$ cat config.mk
export PLATFORM = asap7
export DESIGN_NAME = snake_ctrl
export DESIGN_NICKNAME = d
export VERILOG_FILES = /design/src/rtl/snake_pkg.sv /design/src/rtl/move_tick_gen.sv /design/src/rtl/snake_ctrl.sv
export SDC_FILE = /design/constraint.sdc
export NUM_CORES = 1
export LEC_CHECK = 0
export ABC_AREA = 1
export BUFFER_PORTS_ARGS = -buffer_cell BUFx2_ASAP7_75t_R
export CAP_MARGIN = 20
export CORE_MARGIN = 1
export CORE_UTILIZATION = 50
export CORNER = TC
export CTS_CLUSTER_SIZE = 8
export DETAILED_ROUTE_END_ITERATION = 16
export GPL_TIMING_DRIVEN = 0
export PLACE_DENSITY = 0.76
export REMOVE_ABC_BUFFERS = 1
export SYNTH_ARGS = -nofsm -noshare
export SYNTH_HDL_FRONTEND = slang
export SYNTH_SLANG_ARGS = --single-unit
$ cat constraint.sdc
# times in ps, capacitances in fF
create_clock -name clk -period 1740 [get_ports clk]
set_input_delay 0 -clock clk [delete_from_list [all_inputs] [get_ports clk]]
set_output_delay 0 -clock clk [all_outputs]
set_load 2 [all_outputs]
$ cat src/rtl/snake_pkg.sv
// Shared snake game types and playfield constants; also used by the food generator and the renderer.
package snake_pkg;

    typedef enum logic [1:0] {
        UP    = 2'd0,
        DOWN  = 2'd1,
        LEFT  = 2'd2,
        RIGHT = 2'd3
    } dir_t;

    typedef enum logic {
        PLAY = 1'b0,
        OVER = 1'b1
    } state_t;

    localparam int SEGMENT_SIZE = 10;
    localparam int SCREEN_W     = 640;
    localparam int SCREEN_H     = 480;
    localparam int COORD_W      = 10;

    // Each direction and its reverse differ only in the LSB (UP<->DOWN, LEFT<->RIGHT).
    function automatic dir_t reverse_dir(input dir_t d);
        return dir_t'(d ^ 2'b01);
    endfunction

endpackage

$ cat src/rtl/move_tick_gen.sv
// Free-running divider: o_moveTick is high for one clock out of every TICK_DIV clocks.
module move_tick_gen #(
    parameter int TICK_DIV = 5000000
) (
    input  logic i_clk,
    input  logic i_reset,
    output logic o_moveTick
);

    localparam int CNT_W = (TICK_DIV > 1) ? $clog2(TICK_DIV) : 1;

    logic [CNT_W-1:0] r_count;
    logic             w_last;

    assign w_last     = (r_count == CNT_W'(TICK_DIV - 1));
    assign o_moveTick = w_last;

    always_ff @(posedge i_clk) begin
        if (i_reset) begin
            r_count <= '0;
        end else if (w_last) begin
            r_count <= '0;
        end else begin
            r_count <= r_count + CNT_W'(1);
        end
    end

endmodule

$ cat src/rtl/snake_ctrl.sv
// Snake movement, growth and collision controller feeding the food generator and renderer.
// Define SNAKE_WRAP_EN to make the head wrap around the playfield edges instead of hitting walls.
module snake_ctrl #(
    parameter int SEGMENT_SIZE = snake_pkg::SEGMENT_SIZE,
    parameter int SCREEN_W     = snake_pkg::SCREEN_W,
    parameter int SCREEN_H     = snake_pkg::SCREEN_H,
    parameter int MAX_LEN      = 32,
    parameter int INIT_LEN     = 3,
    parameter int TICK_DIV     = 5000000,
    parameter int START_X      = 320,
    parameter int START_Y      = 240
) (
    input  logic                         clk,
    input  logic                         reset,
    input  logic                         btn_up,
    input  logic                         btn_down,
    input  logic                         btn_left,
    input  logic                         btn_right,
    input  logic [9:0]                   food_x,
    input  logic [9:0]                   food_y,
    input  logic [$clog2(MAX_LEN)-1:0]   seg_idx,
    output logic [9:0]                   seg_x,
    output logic [9:0]                   seg_y,
    output logic [9:0]                   head_x,
    output logic [9:0]                   head_y,
    output logic [$clog2(MAX_LEN+1)-1:0] length,
    output logic                         food_eaten,
    output logic                         game_over
);

    import snake_pkg::*;

    localparam int LEN_W = $clog2(MAX_LEN + 1);

    logic [COORD_W-1:0] r_segX [MAX_LEN];
    logic [COORD_W-1:0] r_segY [MAX_LEN];
    logic [LEN_W-1:0]   r_length;
    dir_t               r_dir;
    dir_t               r_pending;
    state_t             r_state;
    logic               r_foodEaten;
    logic               r_gameOver;

    logic               w_moveTick;
    logic               w_btnValid;
    dir_t               w_btnDir;
    dir_t               w_dirEff;
    logic [COORD_W-1:0] w_nextX;
    logic [COORD_W-1:0] w_nextY;
    logic               w_wall;
    logic               w_eat;
    logic               w_self;
    logic               w_hit;
    logic [LEN_W-1:0]   w_limit;

    move_tick_gen #(
        .TICK_DIV (TICK_DIV)
    ) u_tick (
        .i_clk      (clk),
        .i_reset    (reset),
        .o_moveTick (w_moveTick)
    );

    assign seg_x      = r_segX[seg_idx];
    assign seg_y      = r_segY[seg_idx];
    assign head_x     = r_segX[0];
    assign head_y     = r_segY[0];
    assign length     = r_length;
    assign food_eaten = r_foodEaten;
    assign game_over  = r_gameOver;

    // In the step cycle the pending direction becomes dir, so reversal is judged against it.
    assign w_dirEff = w_moveTick ? r_pending : r_dir;

    always_comb begin
        w_btnValid = 1'b1;
        w_btnDir   = r_pending;
        if (btn_up)         w_btnDir = UP;
        else if (btn_down)  w_btnDir = DOWN;
        else if (btn_left)  w_btnDir = LEFT;
        else if (btn_right) w_btnDir = RIGHT;
        else                w_btnValid = 1'b0;
    end

    always_comb begin
        w_nextX = r_segX[0];
        w_nextY = r_segY[0];
        w_wall  = 1'b0;
        case (r_pending)
            UP: begin
                w_wall  = (r_segY[0] == '0);
                w_nextY = w_wall ? COORD_W'(SCREEN_H - SEGMENT_SIZE) : r_segY[0] - COORD_W'(SEGMENT_SIZE);
            end
            DOWN: begin
                w_wall  = (r_segY[0] == COORD_W'(SCREEN_H - SEGMENT_SIZE));
                w_nextY = w_wall ? '0 : r_segY[0] + COORD_W'(SEGMENT_SIZE);
            end
            LEFT: begin
                w_wall  = (r_segX[0] == '0);
                w_nextX = w_wall ? COORD_W'(SCREEN_W - SEGMENT_SIZE) : r_segX[0] - COORD_W'(SEGMENT_SIZE);
            end
            default: begin
                w_wall  = (r_segX[0] == COORD_W'(SCREEN_W - SEGMENT_SIZE));
                w_nextX = w_wall ? '0 : r_segX[0] + COORD_W'(SEGMENT_SIZE);
            end
        endcase
    end

    assign w_eat = (w_nextX == food_x) && (w_nextY == food_y);

    // The tail cell vacates on a plain move, but stays occupied when the snake grows.
    always_comb begin
        w_self  = 1'b0;
        w_limit = w_eat ? r_length : r_length - LEN_W'(1);
        for (int i = 0; i < MAX_LEN; i++) begin
            if ((LEN_W'(i) < w_limit) && (r_segX[i] == w_nextX) && (r_segY[i] == w_nextY)) begin
                w_self = 1'b1;
            end
        end
    end

`ifdef SNAKE_WRAP_EN
    assign w_hit = w_self;
`else
    assign w_hit = w_self | w_wall;
`endif

    always_ff @(posedge clk) begin
        if (reset) begin
            for (int i = 0; i < MAX_LEN; i++) begin
                r_segX[i] <= (i < INIT_LEN) ? COORD_W'(START_X - i * SEGMENT_SIZE) : COORD_W'(START_X);
                r_segY[i] <= COORD_W'(START_Y);
            end
            r_length    <= LEN_W'(INIT_LEN);
            r_dir       <= RIGHT;
            r_pending   <= RIGHT;
            r_state     <= PLAY;
            r_foodEaten <= 1'b0;
            r_gameOver  <= 1'b0;
        end else begin
            r_foodEaten <= 1'b0;
            case (r_state)
                PLAY: begin
                    if (w_btnValid && (w_btnDir != reverse_dir(w_dirEff))) begin
                        r_pending <= w_btnDir;
                    end
                    if (w_moveTick) begin
                        r_dir <= r_pending;
                        if (w_hit) begin
                            r_state    <= OVER;
                            r_gameOver <= 1'b1;
                        end else begin
                            for (int i = MAX_LEN - 1; i > 0; i--) begin
                                r_segX[i] <= r_segX[i-1];
                                r_segY[i] <= r_segY[i-1];
                            end
                            r_segX[0] <= w_nextX;
                            r_segY[0] <= w_nextY;
                            if (w_eat) begin
                                r_foodEaten <= 1'b1;
                                if (r_length != LEN_W'(MAX_LEN)) begin
                                    r_length <= r_length + LEN_W'(1);
                                end
                            end
                        end
                    end
                end
                default: begin
                end
            endcase
        end
    end

endmodule

$ cat asap7_excerpts/config.mk
# Excerpt of asap7/config.mk
# The design's config.mk overrides what is set with ?=.
export DONT_USE_CELLS          = *x1p*_ASAP7* *xp*_ASAP7*
export DONT_USE_CELLS          += SDF* ICG*
export IO_PLACER_H             ?= M4
export IO_PLACER_V             ?= M5
export MIN_ROUTING_LAYER       ?= M2
export MIN_CLK_ROUTING_LAYER   ?= M4
export MAX_ROUTING_LAYER       ?= M7
$ cat asap7_excerpts/tech.lef
# Excerpt of asap7/lef/asap7_tech_1x_201209.lef
LAYER M2
  TYPE ROUTING ;
  DIRECTION HORIZONTAL ;
  WIDTH 0.018 ;
  PITCH 0.045 0.036 ;
END M2
LAYER M3
  TYPE ROUTING ;
  DIRECTION VERTICAL ;
  PITCH 0.036 ;
  WIDTH 0.018 ;
END M3
LAYER M4
  TYPE ROUTING ;
  DIRECTION HORIZONTAL ;
  PITCH 0.048 ;
  WIDTH 0.024 ;
END M4
LAYER M5
  TYPE ROUTING ;
  DIRECTION VERTICAL ;
  PITCH 0.048 ;
  WIDTH 0.024 ;
END M5
LAYER M6
  TYPE ROUTING ;
  DIRECTION HORIZONTAL ;
  PITCH 0.064 ;
  WIDTH 0.032 ;
END M6
LAYER M7
  TYPE ROUTING ;
  DIRECTION VERTICAL ;
  PITCH 0.064 ;
  WIDTH 0.032 ;
  TYPE ROUTING ;
  DIRECTION VERTICAL ;
END M7
# Excerpt of asap7/lef/asap7sc7p5t_28_R_1x_220121a.lef
SITE asap7sc7p5t
  CLASS CORE ;
  SIZE 0.054 BY 0.270 ;
END asap7sc7p5t
$ cat asap7_excerpts/setRC.tcl
# Excerpt of asap7/setRC.tcl
# kohm/um and fF/um, for estimates until the routed wires are extracted.
set_layer_rc -layer M2 -resistance 4.62311E-02 -capacitance 1.84542E-01
set_layer_rc -layer M3 -resistance 3.63251E-02 -capacitance 1.53955E-01
set_layer_rc -layer M4 -resistance 2.03083E-02 -capacitance 1.89434E-01
set_layer_rc -layer M5 -resistance 1.93005E-02 -capacitance 1.71593E-01
set_layer_rc -layer M6 -resistance 1.18619E-02 -capacitance 1.76146E-01
set_layer_rc -layer M7 -resistance 1.25311E-02 -capacitance 1.47030E-01
set_wire_rc -signal -resistance 3.23151E-02 -capacitance 1.73323E-01
set_wire_rc -clock -resistance 5.13971E-02 -capacitance 1.44549E-01
$ cat asap7_excerpts/cells.lib
/* Parts of the Liberty data used for synthesis and timing (excerpt, values as in the source). It
   holds, for a selection of cell families, the type with the most total area after synthesis of the
   first run. It also covers part of the worst setup path after layout of the first run. Delay
   tables are given for some arcs of that path. The other tables are samples, cut to their first
   index points. All files have the units and conditions of the first. Other cells, attributes and
   tables are omitted. */
/* asap7/lib/NLDM/asap7sc7p5t_INVBUF_RVT_TT_nldm_220122.lib.gz */
library (asap7sc7p5t_INVBUF_RVT_TT_nldm_211120) {
  delay_model : table_lookup;
  capacitive_load_unit (1,ff);
  leakage_power_unit : "1pW";
  time_unit : "1ps";
  voltage_unit : "1V";
  nom_temperature : 25;
  nom_voltage : 0.7;
  operating_conditions (PVT_0P7V_25C) {
    process : 1;
    temperature : 25;
    voltage : 0.7;
  }
  lu_table_template (delay_template_7x7_x1) {
    variable_1 : input_net_transition;
    variable_2 : total_output_net_capacitance;
  }
  cell (BUFx24_ASAP7_75t_R) {
    area : 0.4374;
    pin (Y) {
      direction : output;
      function : "A";
      timing () {
        related_pin : "A";
        timing_sense : positive_unate;
        timing_type : combinational;
        cell_fall (delay_template_7x7_x1) {
          index_1 ("5, 10, 20, 40, 80, 160, 320");
          index_2 ("23.04, 46.08, 92.16, 184.32, 368.64, 737.28, 1474.56");
          values ( \
            "27.6257, 32.8015, 41.7679, 58.3218, 90.4972, 154.448, 282.201", \
            "29.5122, 34.6494, 43.577, 60.1877, 92.3288, 156.365, 284.074", \
            "33.0749, 38.2496, 47.2274, 63.7772, 95.9664, 159.92, 287.655", \
            "40.3835, 45.5676, 54.557, 71.0501, 103.202, 167.134, 294.878", \
            "51.9473, 57.3235, 66.4244, 83.1014, 115.293, 179.251, 306.961", \
            "68.1914, 73.9716, 83.4696, 100.399, 132.6, 196.875, 324.333", \
            "90.1594, 96.4879, 106.558, 124.016, 156.633, 220.908, 348.099" \
          );
        }
      }
    }
    pin (A) {
      direction : input;
      capacitance : 2.35026;
    }
  }
  cell (INVx1_ASAP7_75t_R) {
    area : 0.04374;
    pin (Y) {
      direction : output;
      function : "!A";
      timing () {
        related_pin : "A";
        timing_sense : negative_unate;
        timing_type : combinational;
        cell_rise (delay_template_7x7_x1) {
          index_1 ("5, 10, 20, 40, 80, 160, 320");
          index_2 ("0.72, 1.44, 2.88, 5.76, 11.52, 23.04, 46.08");
          values ( \
            "6.90715, 9.84125, 15.5755, 26.9756, 49.6911, 95.0852, 185.841", \
            "8.69936, 11.6159, 17.3129, 28.738, 51.4415, 96.774, 187.526", \
            "11.5932, 15.2686, 21.1646, 32.4575, 55.0418, 100.506, 191.151", \
            "15.6899, 20.6986, 28.2361, 39.9619, 62.513, 107.798, 198.791", \
            "21.0838, 28.1233, 38.7407, 54.3196, 77.9532, 123.03, 213.516", \
            "28.5652, 38.3047, 53.061, 74.7708, 106.1, 154.007, 243.749", \
            "38.8422, 52.0426, 72.259, 102.852, 146.785, 210.057, 305.864" \
          );
        }
      }
    }
    pin (A) {
      direction : input;
      capacitance : 0.619928;
    }
  }
}
/* asap7/lib/NLDM/asap7sc7p5t_OA_RVT_TT_nldm_211120.lib.gz */
library (asap7sc7p5t_OA_RVT_TT_nldm_211120) {
  cell (OAI21x1_ASAP7_75t_R) {
    area : 0.11664;
    leakage_power () {
      value : 140.085;
    }
    pin (Y) {
      direction : output;
      function : "(!A1 * !A2) + (!B)";
    }
    pin (A1) {
      direction : input;
      capacitance : 1.1124;
    }
    pin (A2) {
      direction : input;
      capacitance : 0.952497;
    }
    pin (B) {
      direction : input;
      capacitance : 1.25069;
    }
  }
}
/* asap7/lib/NLDM/asap7sc7p5t_SEQ_RVT_TT_nldm_220123.lib */
library (asap7sc7p5t_SEQ_RVT_TT_nldm_220123) {
  power_lut_template (passive_power_template_7x1) {
    variable_1 : input_transition_time;
  }
  cell (DFFHQNx1_ASAP7_75t_R) {
    area : 0.2916;
    leakage_power () {
      value : 229.737;
    }
    pin (QN) {
      direction : output;
      function : "IQN";
    }
    pin (CLK) {
      direction : input;
      capacitance : 0.474736;
      internal_power () {
        when : "(!D * !QN)";
        fall_power (passive_power_template_7x1) {
          index_1 ("5, 10, 20");
          values ( \
            "0.573837, 0.570405, 0.564506" \
          );
        }
      }
    }
    pin (D) {
      direction : input;
      capacitance : 0.558822;
    }
    ff (IQN,IQNN) {
      clocked_on : "CLK";
      next_state : "!D";
    }
  }
}
/* asap7/lib/NLDM/asap7sc7p5t_SIMPLE_RVT_TT_nldm_211120.lib.gz */
library (asap7sc7p5t_SIMPLE_RVT_TT_nldm_211120) {
  lu_table_template (delay_template_7x7_x1) {
    variable_1 : input_net_transition;
    variable_2 : total_output_net_capacitance;
  }
  cell (NAND2x1_ASAP7_75t_R) {
    area : 0.08748;
    leakage_power () {
      value : 91.2355;
    }
    pin (Y) {
      direction : output;
      function : "(!A) + (!B)";
    }
    pin (A) {
      direction : input;
      capacitance : 0.990183;
    }
    pin (B) {
      direction : input;
      capacitance : 0.990331;
    }
  }
  cell (NOR2x2_ASAP7_75t_R) {
    area : 0.1458;
    pin (Y) {
      direction : output;
      function : "(!A * !B)";
      timing () {
        related_pin : "B";
        timing_sense : negative_unate;
        timing_type : combinational;
        cell_rise (delay_template_7x7_x1) {
          index_1 ("5, 10, 20, 40, 80, 160, 320");
          index_2 ("1.44, 2.88, 5.76, 11.52, 23.04, 46.08, 92.16");
          values ( \
            "8.34589, 11.2507, 17.0118, 28.2723, 50.7796, 95.738, 185.601", \
            "9.89096, 12.8734, 18.6496, 29.9308, 52.5435, 97.4514, 187.264", \
            "12.4282, 16.01, 21.7877, 33.1574, 55.6265, 100.49, 190.381", \
            "15.8227, 20.4957, 27.949, 39.6375, 62.1807, 107.256, 196.874", \
            "20.1114, 26.5314, 36.6688, 52.0416, 75.9927, 120.925, 210.315", \
            "25.5267, 34.1195, 47.5992, 68.4126, 100.217, 147.987, 238.288", \
            "32.1251, 43.3743, 61.5303, 89.5269, 132.023, 196.224, 293.337" \
          );
        }
      }
    }
    pin (A) {
      direction : input;
      capacitance : 1.93079;
    }
    pin (B) {
      direction : input;
      capacitance : 2.05083;
    }
  }
}
## Yosys cells after proc, flatten, opt, wreduce, memory -nomap -nowiden

Memory sizes are Yosys's and may differ from the RTL's.
Cells that the tools add are included.

| word-level totals | value |
|---|---|
| register bits | 36 |
| latch bits | 0 |
| RAM bits | 640 |
| ROM bits | 0 |
| bits of input ports | 31 |
| output and inout bits | 48 |
| logic and storage cells | 389 |
| memories | 2 |

Memories:

| name | depth | width | rd ports | clocked after memory_dff | wr ports | line | source |
|---|---|---|---|---|---|---|---|
| r_segX | 32 | 10 | 33 | 0 | 32 | snake_ctrl.sv:35 | `logic [COORD_W-1:0] r_segX [MAX_LEN];` |
| r_segY | 32 | 10 | 33 | 0 | 32 | snake_ctrl.sv:36 | `logic [COORD_W-1:0] r_segY [MAX_LEN];` |

| operators by class | value |
|---|---|
| $add $sub $neg | 7 |
| $mul | 0 |
| div/mod/pow operators | 0 |
| order comparisons | 32 |
| eq/ne operators | 73 |
| shift-type cells | 0 |
| mux-type cells | 124 |
| bitwise logic cells | 69 |
| reduce and logical (&&, ||, !) cells | 75 |

Operators by type and width:

| operator | count |
|---|---|
| two-way mux 10 bit | 68 |
| equality test 10 bit | 66 |
| less-than comparator 5 x 6 -> 1 bit, first input constant | 16 |
| logical AND 1 bit | 66 |
| OR 1 bit | 65 |
| less-than comparator 4 x 6 -> 1 bit, first input constant | 8 |
| two-way mux 1 bit | 47 |
| case mux 10 bit (2 select lines) | 2 |
| less-than comparator 3 x 6 -> 1 bit, first input constant | 4 |
| adder 23 x 1 -> 23 bit, second input constant | 1 |
| equality test 23 bit, second input constant | 1 |
| adder 10 x 4 -> 10 bit, second input constant | 2 |
| logical NOT 10 bit | 2 |
| subtractor 10 x 4 -> 10 bit, second input constant | 2 |
| less-than comparator 1 x 6 -> 1 bit, first input constant | 2 |
| less-than comparator 2 x 6 -> 1 bit, first input constant | 2 |
| equality test 10 bit, second input constant | 1 |
| equality test 10 x 9 -> 1 bit, second input constant | 1 |
| two-way mux 2 bit | 5 |
| adder 6 x 1 -> 6 bit, second input constant | 1 |
| two-way mux 6 bit | 1 |
| != test 6 bit, second input constant | 1 |
| subtractor 6 x 1 -> 6 bit, second input constant | 1 |
| AND reduction 5 bit | 1 |
| 10 further kinds | 14 |

## Logic depth before layout (Yosys ltp)

Gate-level depths: netlist of the first run.

| depth | value |
|---|---|
| depth in word-level cells | 48 |
| mapped depth | 31 |
| mapped depth without buffers | 28 |

## Modules after synthesis

Synthesis of the first run repeated with hierarchy kept, for this count alone.

| second synthesis, totals | value |
|---|---|
| cells, all modules | 4532 |
| area, all modules | 591.846 um^2 |

Modules (own cells, without submodules):

| module | times used | cells an instance | area an instance (um^2) | seq. area each (um^2) |
|---|---|---|---|---|
| snake_ctrl | 1 | 4360 | 569.684 | 171.752 |
| move_tick_gen | 1 | 172 | 22.162 | 6.707 |

## Least setup slack after synthesis of the first run

OpenSTA, ideal clock, no wires.

| timing | value |
|---|---|
| path kind | register to register |
| from | mem r_segY[0][2] |
| to | mem r_segY[23][3] |
| library setup time | 21.6 ps |
| data arrival time | 677.9 ps |
| required time | 1718.4 ps |
| path slack | 1040.4 ps |
| stages on the path, launching flop included | 32 |
| path buffers | 3 |
| period minus slack after synthesis | 699.6 ps |
| path through | DFFHQNx1 BUFx2 AOI21x1 INVx2 NAND2x1 NOR2x1 INVx1 NOR2x1 INVx1 NAND2x1 NAND3x1 NAND2x1 NOR2x2 INVx2 NOR2x2 NAND2x2 INVx1 AOI21x1 NOR2x2 AND2x2 AOI21x1 NAND2x1 NAND2x1 NOR2x1 NAND2x1 NOR2x1 AND3x2 NOR2x2 INVx3 BUFx6f BUFx3 OAI21x1 |

RTL lines:

| what | line |
|---|---|
| start: declaration | snake_ctrl.sv:36 |

## Cells and area after synthesis of the first run, for the excerpt's cell types

Cells by type:

| cell type | count | area (um^2) |
|---|---|---|
| DFFHQNx1 | 612 | 178.459 |
| OAI21x1 | 576 | 67.185 |
| NAND2x1 | 636 | 55.637 |
| INVx1 | 633 | 27.687 |
| NOR2x2 | 5 | 0.729 |
| types not in the excerpt (37) | 2584 | 276.597 |
| all cells | 5046 | 606.295 |

## Worst setup path after layout of the first run, arc by arc

Loads are pin plus wire capacitance. Wire resistance can move a delay away from a plain table lookup.

| start of the path | value |
|---|---|
| path kind | register to register |
| launch clock arrival | 106.9 ps |

Arcs:

| cell type | timing arc | edge in and out | wire delay to the input (ps) | input slew (ps) | load (fF) | cell delay (ps) |
|---|---|---|---|---|---|---|
| DFFHQNx1 | CLK -> QN | rise -> fall | 0.0 | 10.4 | 22.10 | 124.0 |
| INVx1 | A -> Y | fall -> rise | 1.1 | 173.5 | 18.19 | 135.3 |
| AO21x1 | B -> Y | rise -> rise | 8.2 | 197.5 | 1.15 | 39.7 |
| AOI22x1 | A1 -> Y | rise -> fall | 0.1 | 17.0 | 9.46 | 32.8 |
| NAND2x2 | B -> Y | fall -> rise | 7.7 | 76.9 | 47.10 | 115.3 |
| INVx2 | A -> Y | rise -> fall | 23.5 | 246.5 | 17.99 | 87.6 |
| NAND2x1 | B -> Y | fall -> rise | 1.1 | 131.8 | 1.99 | 42.9 |
| AOI211x1 | A1 -> Y | rise -> fall | 0.1 | 48.2 | 2.48 | 34.4 |
| NAND3x1 | C -> Y | fall -> rise | 0.7 | 49.9 | 2.72 | 38.6 |
| NOR2x2 | B -> Y | rise -> fall | 0.5 | 42.8 | 11.31 | 34.6 |
| NAND2x2 | B -> Y | fall -> rise | 4.7 | 52.4 | 3.84 | 27.8 |
| INVx1 | A -> Y | rise -> fall | 0.3 | 34.7 | 1.04 | 14.3 |
| [7 not listed] | -- | -- | -- | -- | -- | -- |
| NAND2x1 | B -> Y | fall -> rise | 0.1 | 14.8 | 3.16 | 21.5 |
| NOR2x1 | A -> Y | rise -> fall | 1.1 | 35.9 | 2.02 | 23.2 |
| AND3x2 | A -> Y | fall -> fall | 0.1 | 24.5 | 25.53 | 55.1 |
| NOR2x2 | B -> Y | fall -> rise | 6.3 | 104.0 | 25.68 | 84.8 |
| BUFx16f | A -> Y | rise -> rise | 8.8 | 138.4 | 27.81 | 46.3 |
| BUFx16f | A -> Y | rise -> rise | 14.4 | 53.4 | 24.00 | 33.6 |
| BUFx16f | A -> Y | rise -> rise | 6.1 | 30.0 | 22.10 | 28.3 |
| BUFx16f | A -> Y | rise -> rise | 6.0 | 28.8 | 29.22 | 29.1 |
| INVx11 | A -> Y | rise -> fall | 7.4 | 35.0 | 34.02 | 20.0 |
| BUFx24 | A -> Y | fall -> fall | 11.1 | 48.6 | 119.57 | 42.9 |
| BUFx24 | A -> Y | fall -> fall | 41.1 | 143.4 | 114.05 | 65.1 |
| OAI21x1 | A2 -> Y | fall -> rise | 72.3 | 230.5 | 0.77 | 35.1 |

| end of the path | value |
|---|---|
| data arrival time | 1725.2 ps |
| required time | 1816.2 ps |
| path slack | 90.9 ps |

==> results of run 1 <==
[worst paths after layout]
check	slack [ps]	cells after the start	to	startpoint
max	91	30	r_segX[5][3]	r_pending[1]
min	15	8	length[4]	reset
max reg2reg	91	30	r_segX[5][3]	r_pending[1]
min reg2reg	51	1	r_segY[3][1]	r_segY[3][1]
[cell type report]
cell class                      instances  area [µm²]
Inverter                              647        28.8
Clock inverter                          7        1.88
Multi-Input combinational cell       3443         372
Tie cell                                4       0.175
Timing Repair Buffer                  182        31.3
Tap cell                              321        9.36
Fill cell                            5770         553
Clock buffer                           87        26.6
Sequential cell                       612         178
[logic make-up (layout without fill, tap and decap cells)]
group	after synthesis	after routing	share of synthesized area, %
AOI/OAI and AO/OA	1742	1742	31.5
and+or+nand+nor	1375	1375	21.2
buffers and inverters	990	923	9.21
DFF	612	612	29.4
xor gates and xnor gates	326	326	8.62
other	1	4	0.00721
[Yosys cell counts]
library cell	instances	area (µm²)
INVx1	633	27.7
XNOR2x2	13	2.08
NAND3x1	58	9.30
OR2x2	3	0.262
NOR3x1	22	3.53
NOR2x2	5	0.729
AO21x1	416	36.4
DFFHQNx1	612	178
BUFx4	1	0.102
OR3x1	52	4.55
BUFx3	32	2.80
XOR2x2	313	50.2
BUFx2	274	20.0
OA22x2	4	0.583
AO221x1	6	0.875
INVx2	10	0.583
AO32x1	80	9.33
OR5x1	6	0.700
NAND2x1	636	55.6
INVx3	2	0.146
AOI21x1	270	31.5
OA21x2	258	26.3
INVx4	2	0.175
AOI22x1	38	5.54
BUFx6f	5	0.729
OR4x1	29	2.96
OA211x2	29	3.38
AOI211x1	8	1.40
AO22x1	42	5.51
AND3x2	1	0.102
AND3x1	87	7.61
BUFx4f	31	3.62
AND5x1	12	1.40
AND2x2	246	21.5
AOI221x1	14	2.86
NAND2x2	11	1.60
AND4x1	31	3.16
OAI22x1	1	0.146
TIELOx1	1	0.0437
OAI21x1	576	67.2
NOR2x1	175	15.3
NOR3x2	1	0.292
[timing repair]
item	4_1_cts	5_1_grt
hold buffers	31	0
endpoints found under the hold margin	48	0
endpoints found under the setup margin	0	0
[flip-flops by register name, indices dropped and copies added, names as in the netlist]
signal	flops
u_tick.r_count	23
r_state	1
r_segY	288
r_segX	288
food_eaten	1
r_dir	2
length	6
r_pending	2
game_over	1
[metrics by stage]
step	hold WS (ps)	cell area [µm²]	power [mW]
after detailed placement	47.1	618	0.611
final	14.7	649	1.13
after global routing	12.5	649	1.15
after floorplan	9.23	579	0.572
after global placement	46.5	594	0.617
after CTS	6.67	649	1.12
[metal layers]
metal  vias up  part of all wire, %  GRT usage (%)
M7           -                 0.14          0.135
M6           7                    0              0
M5           7                  2.7           2.51
M4         280                   13           2.66
M3        3160                   48           26.1
M2       24600                   36           32.0
M1       16500                    -              -
[report_power, final]
group | total, mW | internal, mW | switching [mW]
combinational | 0.183 | 0.0851 | 0.0972
clock | 0.520 | 0.327 | 0.194
sequential | 0.422 | 0.421 | 0.000901
[critical path: cells and delay by family (launching register included)]
| family | cells | cell delay (ps) |
|---|---|---|
| AOI/OAI and AO/OA | 6 | 201 |
| buffers and inverters | 10 | 502 |
| DFF | 1 | 124 |
| and+or+nand+nor | 14 | 564 |
==> impl_metrics.toml, run 1 <==
[status]
status = "finished, final reports clean"

[sta]
max_freq_mhz = 606
skew_ps = 20.2
tightest_slew_ps = 311
finalCritPeriodShare_pct = 94.8
rsz0062_at_grt = "false"
setup_tns_ps = 0
timing.slew.headroom_pct = 2.84
fin_crit_ps = 1649
slew_violations = 0
fin_ws_ps = 90.9
setup_viol = 0
hold_viol_final = 0

[floorplanning]
start_util_pct = 50.4
core_um2 = 1200
dieArea_um2 = 1360
die_w_um = 36.8
pin_count = 79
fp-row-count = 128
die_h_um = 36.8

[grt]
grt_max_degree = 104
grt_remaining_overflow = 0
grt.total_usage_pct = 13.0
grt_pass1_vias = 38500
grt_pass1_wl_mm = 22.3

[final_layout]
fin_util_pct = 54.0
nNetsFinal = 5007
syn_to_final_growth_pct = 6.98
final_common_cell = "NAND2x1"
n_antenna_cell = 0
layout_common_cells = "636 x NAND2x1, 629 x INVx1, 612 x DFFHQNx1"
layout-drive-gt1-share_pct = 23.6
final_cells = 5303

[clocking]
cts_post_setup_buffers_inserted = 0
cts_root_buf = "BUFx8"
insertion_delay_ps = 114
ctsResizeCount = 0
cts_buffers = 86
clockBufferDepth = 3
path_clk_slew_ps = 10
cts_tree = "done"
htreeDepth = 3
cts_sinks = 612

[synth]
synthCells = 5046
synth_seq_cells = 612
yosysSeqAreaShare_pct = 29.4
netlist_area_um2 = 606
avgSynthCellArea_um2 = 0.120
synth.distinct_cells = 42
ys_warn_count = 1

[route]
wl_m4_mm = 1.92
via_count = 44500
first_iter_violations = 952
routed_wl_mm = 15.0
remaining_drc_errors = 0
m3WireLength_mm = 7.22
post_drt_via_cell_ratio = 8.40
ant_nets = 0
m2Wirelength_mm = 5.45
wl_per_cell_um = 2.83
drt_pre_antenna_iters = 5

[hold_path]
holdCritPathClass = "in -> reg"

[power_and_ir_drop]
p_per_area_nw_per_um2 = 1740
irDropWorstVdd_mv = 1.06
p_leak_nw = 631

[placement]
numPortBuffers = 74
dp_slack_ps = 236
dp.cells = 5178
hpwl_mm = 10.8
place.gp.congestion = 0.608

[critical_path]
cpPeakStageDelay_ps = 135
path_max_fanout = 103
crit_arrival_ps = 1725
cp_slowest_cell = "INVx1"
crit_type = "reg -> reg"
crit_required_ps = 1816
start_kind = "flip-flop"
cp-end-kind = "flip-flop"

[job]
max-cap-violations = 0
Note: power is estimated with default switching activity, not from simulation.
==> inputs of run 2 (changes only) <==
Settings changed: CORE_UTILIZATION 50 to 35, PLACE_DENSITY 0.76 to 0.6, RECOVER_POWER set to 25.
==> run 2 against run 1 <==
  * The flow now finishes with violations (max-slew violations)
  * Total power down 0.89%
  * Clock power down 2%
  * Register-to-register slack worse by 37 ps
  * Via count down 1.7%
  * Global-route usage down 3.1 points
  * Die area up 40%
  * Sequential power about the same
  * Utilization down 16 points
  * Final cell count up 1.2%
==> impl_metrics.toml, run 2 (synthesis gave the netlist of run 1 again) <==
[grt]
grt.total_usage_pct = 9.95
grt_pass1_vias = 38000
grt_pass1_wl_mm = 23.4
grt_remaining_overflow = 0
grt_max_degree = 95

[power_and_ir_drop]
share_comb_of_total_power_pct = 16.4
irDropWorstVdd_mv = 0.920
p_int_uw = 825
clockPowerShare_pct = 45.8
p_seq_share_pct = 37.9
p_leak_nw = 622
netSwitchingFraction_pct = 25.9
p_sw_uw = 289
p_per_area_nw_per_um2 = 1730

[clocking]
cts_sinks = 612
cts_buffers = 86
path_clk_slew_ps = 11
cts_root_buf = "BUFx8"
cts_tree = "done"
hold_buffers = 30
ctsResizeCount = 0
clockBufferDepth = 3
htreeDepth = 3
cts_post_setup_buffers_inserted = 0
insertion_delay_ps = 108

[sta]
fin_crit_ps = 1686
tightest_slew_ps = 465
slew_violations = 193
hold_viol_final = 0
skew_ps = 11.8
whs_ps = 17.4
max_freq_mhz = 593
finalCritPeriodShare_pct = 96.9
timing.slew.headroom_pct = -45.3
setup_viol = 0
rsz0062_at_grt = "false"

[critical_path]
worstReg2RegEnd = "r_segY[1][1]"
crit_type = "reg -> reg"
cp-endpoint = "r_segY[1][1]"
cpPeakStageDelay_ps = 133
crit_required_ps = 1818
cp-end-kind = "flip-flop"
crit_start = "r_pending[1]"
ff2ff_path_depth = 30
cp_slowest_cell = "INVx1"
start_kind = "flip-flop"
crit_arrival_ps = 1764
r2r_slack_ps = 54
path_max_fanout = 81
r2r_start = "r_pending[1]"

[route]
wl_per_cell_um = 3.01
via_count = 43800
first_iter_violations = 816
routed_wl_mm = 16.1
drt_pre_antenna_iters = 6
remaining_drc_errors = 0
ant_nets = 0
post_drt_via_cell_ratio = 8.16

[floorplanning]
pin_count = 79
die_w_um = 43.6
fp-row-count = 153
start_util_pct = 35.3
core_um2 = 1720
dieArea_um2 = 1900
die_h_um = 43.6

[final_layout]
n_antenna_cell = 0
final_cells = 5364
top_regs = "r_segX: 288 flops, r_segY: 288 flops, u_tick.r_count: 23 flops"
nNetsFinal = 5008
layout-drive-gt1-share_pct = 23.5
syn_to_final_growth_pct = 6.50
stdcell_area_um2 = 646
final_common_cell = "NAND2x1"
layout_common_cells = "637 x NAND2x1, 634 x INVx1, 612 x DFFHQNx1"

[status]
status = "complete, but fails checks"
violations = "max-slew violations"

[placement]
postPlaceCellArea_um2 = 620
place.gp.congestion = 0.585
hpwl_mm = 11.6
numPortBuffers = 74
dp.cells = 5240

[job]
max-cap-violations = 0

[hold_path]
holdCritPathClass = "in -> reg"
run 2: changes by cell type in the layout (fill, tap and decap cells not counted), sizes merged:
cell / previous run / this run
CKINVDC: 3 / 1
INV: 651 / 652
run 2: metal layers:
| metal | share of wire, % | track usage, % | wire, µm |
|---|---|---|---|
| M6 | 0 | 0 | 0 |
| M2 | 39 | 23.8 | 6370 |
| M7 | 0 | 0 | 0 |
| M5 | 2.5 | 1.81 | 406 |
| M3 | 50 | 20.8 | 8030 |
| M4 | 8.3 | 1.76 | 1330 |
run 2: through the flow:
step	utilization, %	power, mW	setup WS [ps]	setup TNS, ps
after floorplan	-	0.572	-2437	-1196750
after detailed placement	36.1	0.614	181	0
after global routing	37.6	1.14	22.2	0
final	37.6	1.12	54.3	0
after global placement	34.7	0.622	-5119	-2415070
after CTS	37.8	1.12	165	0
run 2: final cells by class:
| cell class | instances | area (µm²) |
|---|---|---|
| Sequential cell | 612 | 178 |
| Clock inverter | 6 | 1.04 |
| Inverter | 647 | 28.7 |
| Tie cell | 4 | 0.175 |
| Tap cell | 383 | 11.2 |
| Clock buffer | 86 | 26.3 |
| Fill cell | 8187 | 1070 |
| Timing Repair Buffer | 183 | 27.9 |
| Multi-Input combinational cell | 3443 | 372 |
run 2: worst min-delay path by stage:
| stage | startpoint | endpoint | slack [ps] | cells after the start |
|---|---|---|---|---|
| after detailed placement | reset | length[3] | 47 | 3 |
| after global placement | reset | length[2] | 47 | 3 |
| after global routing | reset | length[4] | 12 | 8 |
| after floorplan | reset | length[2] | 9 | 2 |
| final | reset | length[4] | 17 | 8 |
| after CTS | reset | length[4] | 6 | 8 |
run 2: critical path, delay by kind of cell (launching register included):
| family | cells | cell delay (ps) |
|---|---|---|
| and+or+nand+nor | 13 | 541 |
| buffers and inverters | 11 | 539 |
| AOI/OAI and AO/OA | 6 | 210 |
| DFF | 1 | 124 |
run 2: power by group through the flow:
| stage | logic [mW] | clock network, mW | registers, mW |
|---|---|---|---|
| 6_report | 0.182 | 0.511 | 0.422 |
| 5_1_grt | 0.189 | 0.529 | 0.422 |
| 3_5_place_dp | 0.182 | 0 | 0.432 |
| 4_1_cts | 0.184 | 0.513 | 0.423 |
| 2_1_floorplan | 0.141 | 0 | 0.432 |
| 3_3_place_gp | 0.190 | 0 | 0.432 |
==> inputs of run 3 (changes only) <==
Settings changed: MAX_ROUTING_LAYER set to M5.
==> run 3 against run 2 <==
  * The run ends with max-slew violations, negative setup slack unresolved
  * Via count fell by 0.26%
  * Clock skew grew 0.15 ps
  * Clock power hardly changed
  * Global-route usage increased by 3.0 points
  * Cell area about the same
  * Utilization about the same
  * Total power barely moved
  * Flip-flop and latch count is the same
  * Largest cell class unchanged
==> impl_metrics.toml, run 3 (synthesis gave the netlist of run 1 again) <==
[critical_path]
path_max_fanout = 81
crit_required_ps = 1818
crit_arrival_ps = 1829
crit_type = "reg -> reg"
r2r_slack_ps = -11
worstReg2RegEnd = "r_segY[1][1]"
cp_slowest_cell = "INVx1"
r2r_start = "r_pending[1]"
cp-end-kind = "flip-flop"
crit_start = "r_pending[1]"
start_kind = "flip-flop"
timing.critical_path.mode_cell = "BUFx16f"
ff2ff_path_depth = 30
cpPeakStageDelay_ps = 133

[sta]
setup_viol = 24
fin_ws_ps = -10.6
tightest_slew_ps = 455
rsz0062_at_grt = "false"
hold_viol_final = 0
skew_ps = 12.0
slew_violations = 170
fin_crit_ps = 1751
max_freq_mhz = 571
timing.slew.headroom_pct = -42.2
finalCritPeriodShare_pct = 101
setup_tns_ps = -167
whs_ps = 17.8

[route]
wl_per_cell_um = 3.01
post_drt_via_cell_ratio = 8.14
routed_wl_mm = 16.2
remaining_drc_errors = 0
ant_nets = 0
drt_pre_antenna_iters = 4
via_count = 43600
first_iter_violations = 725

[grt]
grt_max_degree = 95
grt.total_usage_pct = 12.9
grt_pass1_vias = 38000
grt_remaining_overflow = 0
grt_pass1_wl_mm = 23.4

[floorplanning]
dieArea_um2 = 1900
fp-row-count = 153
die_w_um = 43.6
die_h_um = 43.6
pin_count = 79
core_um2 = 1720
start_util_pct = 35.3

[final_layout]
layout_common_cells = "636 x NAND2x1, 634 x INVx1, 612 x DFFHQNx1"
top_regs = "r_segX: 288 flops, r_segY: 288 flops, u_tick.r_count: 23 flops"
final_common_cell = "NAND2x1"
fin_util_pct = 37.6
n_antenna_cell = 0
nNetsFinal = 5008
syn_to_final_growth_pct = 6.51
layout-drive-gt1-share_pct = 23.5

[clocking]
cts_post_setup_buffers_inserted = 0
htreeDepth = 3
cts_tree = "done"
clockBufferDepth = 3
cts_buffers = 86
cts_root_buf = "BUFx8"
insertion_delay_ps = 108
path_clk_slew_ps = 11
cts_sinks = 612

[hold_path]
min_delay_path_depth = 8
holdCritPathClass = "in -> reg"
whs_endpoint = "length[4]"
min_from = "reset"

[power_and_ir_drop]
p_per_area_nw_per_um2 = 1730
irDropWorstVdd_mv = 0.919
p_leak_nw = 622

[placement]
place.gp.congestion = 0.650
hpwl_mm = 11.6
numPortBuffers = 74

[status]
status = "complete, but fails checks"
violations = "max-slew violations, negative setup slack"

[job]
max-cap-violations = 0
## run 3: final cells by class
cell class	instances	area (µm²)
clock buffer	86	26.3
tap	383	11.2
tie	4	0.175
timing repair buffer	183	27.9
sequential	612	178
multi-input combinational	3443	372
fill	8186	1070
clock inverter	6	1.04
inverter	647	28.7
## run 3: worst max path at each step
stage                         to  slack [ps]  depth (start not counted)
CTS                 r_segY[4][2]         164                         30
finish              r_segY[1][1]         -11                         30
global placement    r_segX[5][9]       -5123                         24
floorplan           r_segX[0][1]       -2437                         21
detailed placement  r_segY[3][1]         180                         30
global route        r_segY[1][1]          27                         30
## run 3: worst max-delay path: cells and delay by family, from the launching register on
family                 cells  cell delay, ps
buffers and inverters     11             565
and+or+nand+nor           13             540
AOI/OAI and AO/OA          6             208
DFF                        1             124
## run 3: power breakdown
group / switching [mW] / internal (mW)
Sequential: 0.000893 / 0.421
Combinational: 0.0984 / 0.0835
Clock: 0.190 / 0.320
## run 3: timing repair
action / in CTS / in global routing
setup endpoints to repair: 0 / 0
hold buffers: 30 / 0
resized for setup: 0 / 0
hold endpoints to repair: 49 / 0
## run 3: metrics by stage
| step | power [mW] | setup WS (ps) | instances | instance area (µm²) |
|---|---|---|---|---|
| final | 1.12 | -10.6 | 5364 | 646 |
| after global routing | 1.14 | 27.5 | 5364 | 646 |
| after CTS | 1.12 | 164 | 5362 | 649 |
| after detailed placement | 0.614 | 180 | 5240 | 620 |
| after global placement | 0.622 | -5123 | 5163 | 596 |
| after floorplan | 0.572 | -2437 | 4706 | 579 |
## run 3: routing by layer
| metal | wire length (µm) | share of wire [%] | vias up | track usage (%) |
|---|---|---|---|---|
| M5 | 408 | 2.5 | 0 | 1.95 |
| M6 | 0 | 0 | 0 | - |
| M3 | 8020 | 50 | 2211 | 20.7 |
| M7 | 0 | 0 | - | - |
| M1 | - | - | 16500 | - |
| M2 | 6400 | 40 | 24700 | 23.7 |
| M4 | 1330 | 8.2 | 235 | 1.82 |
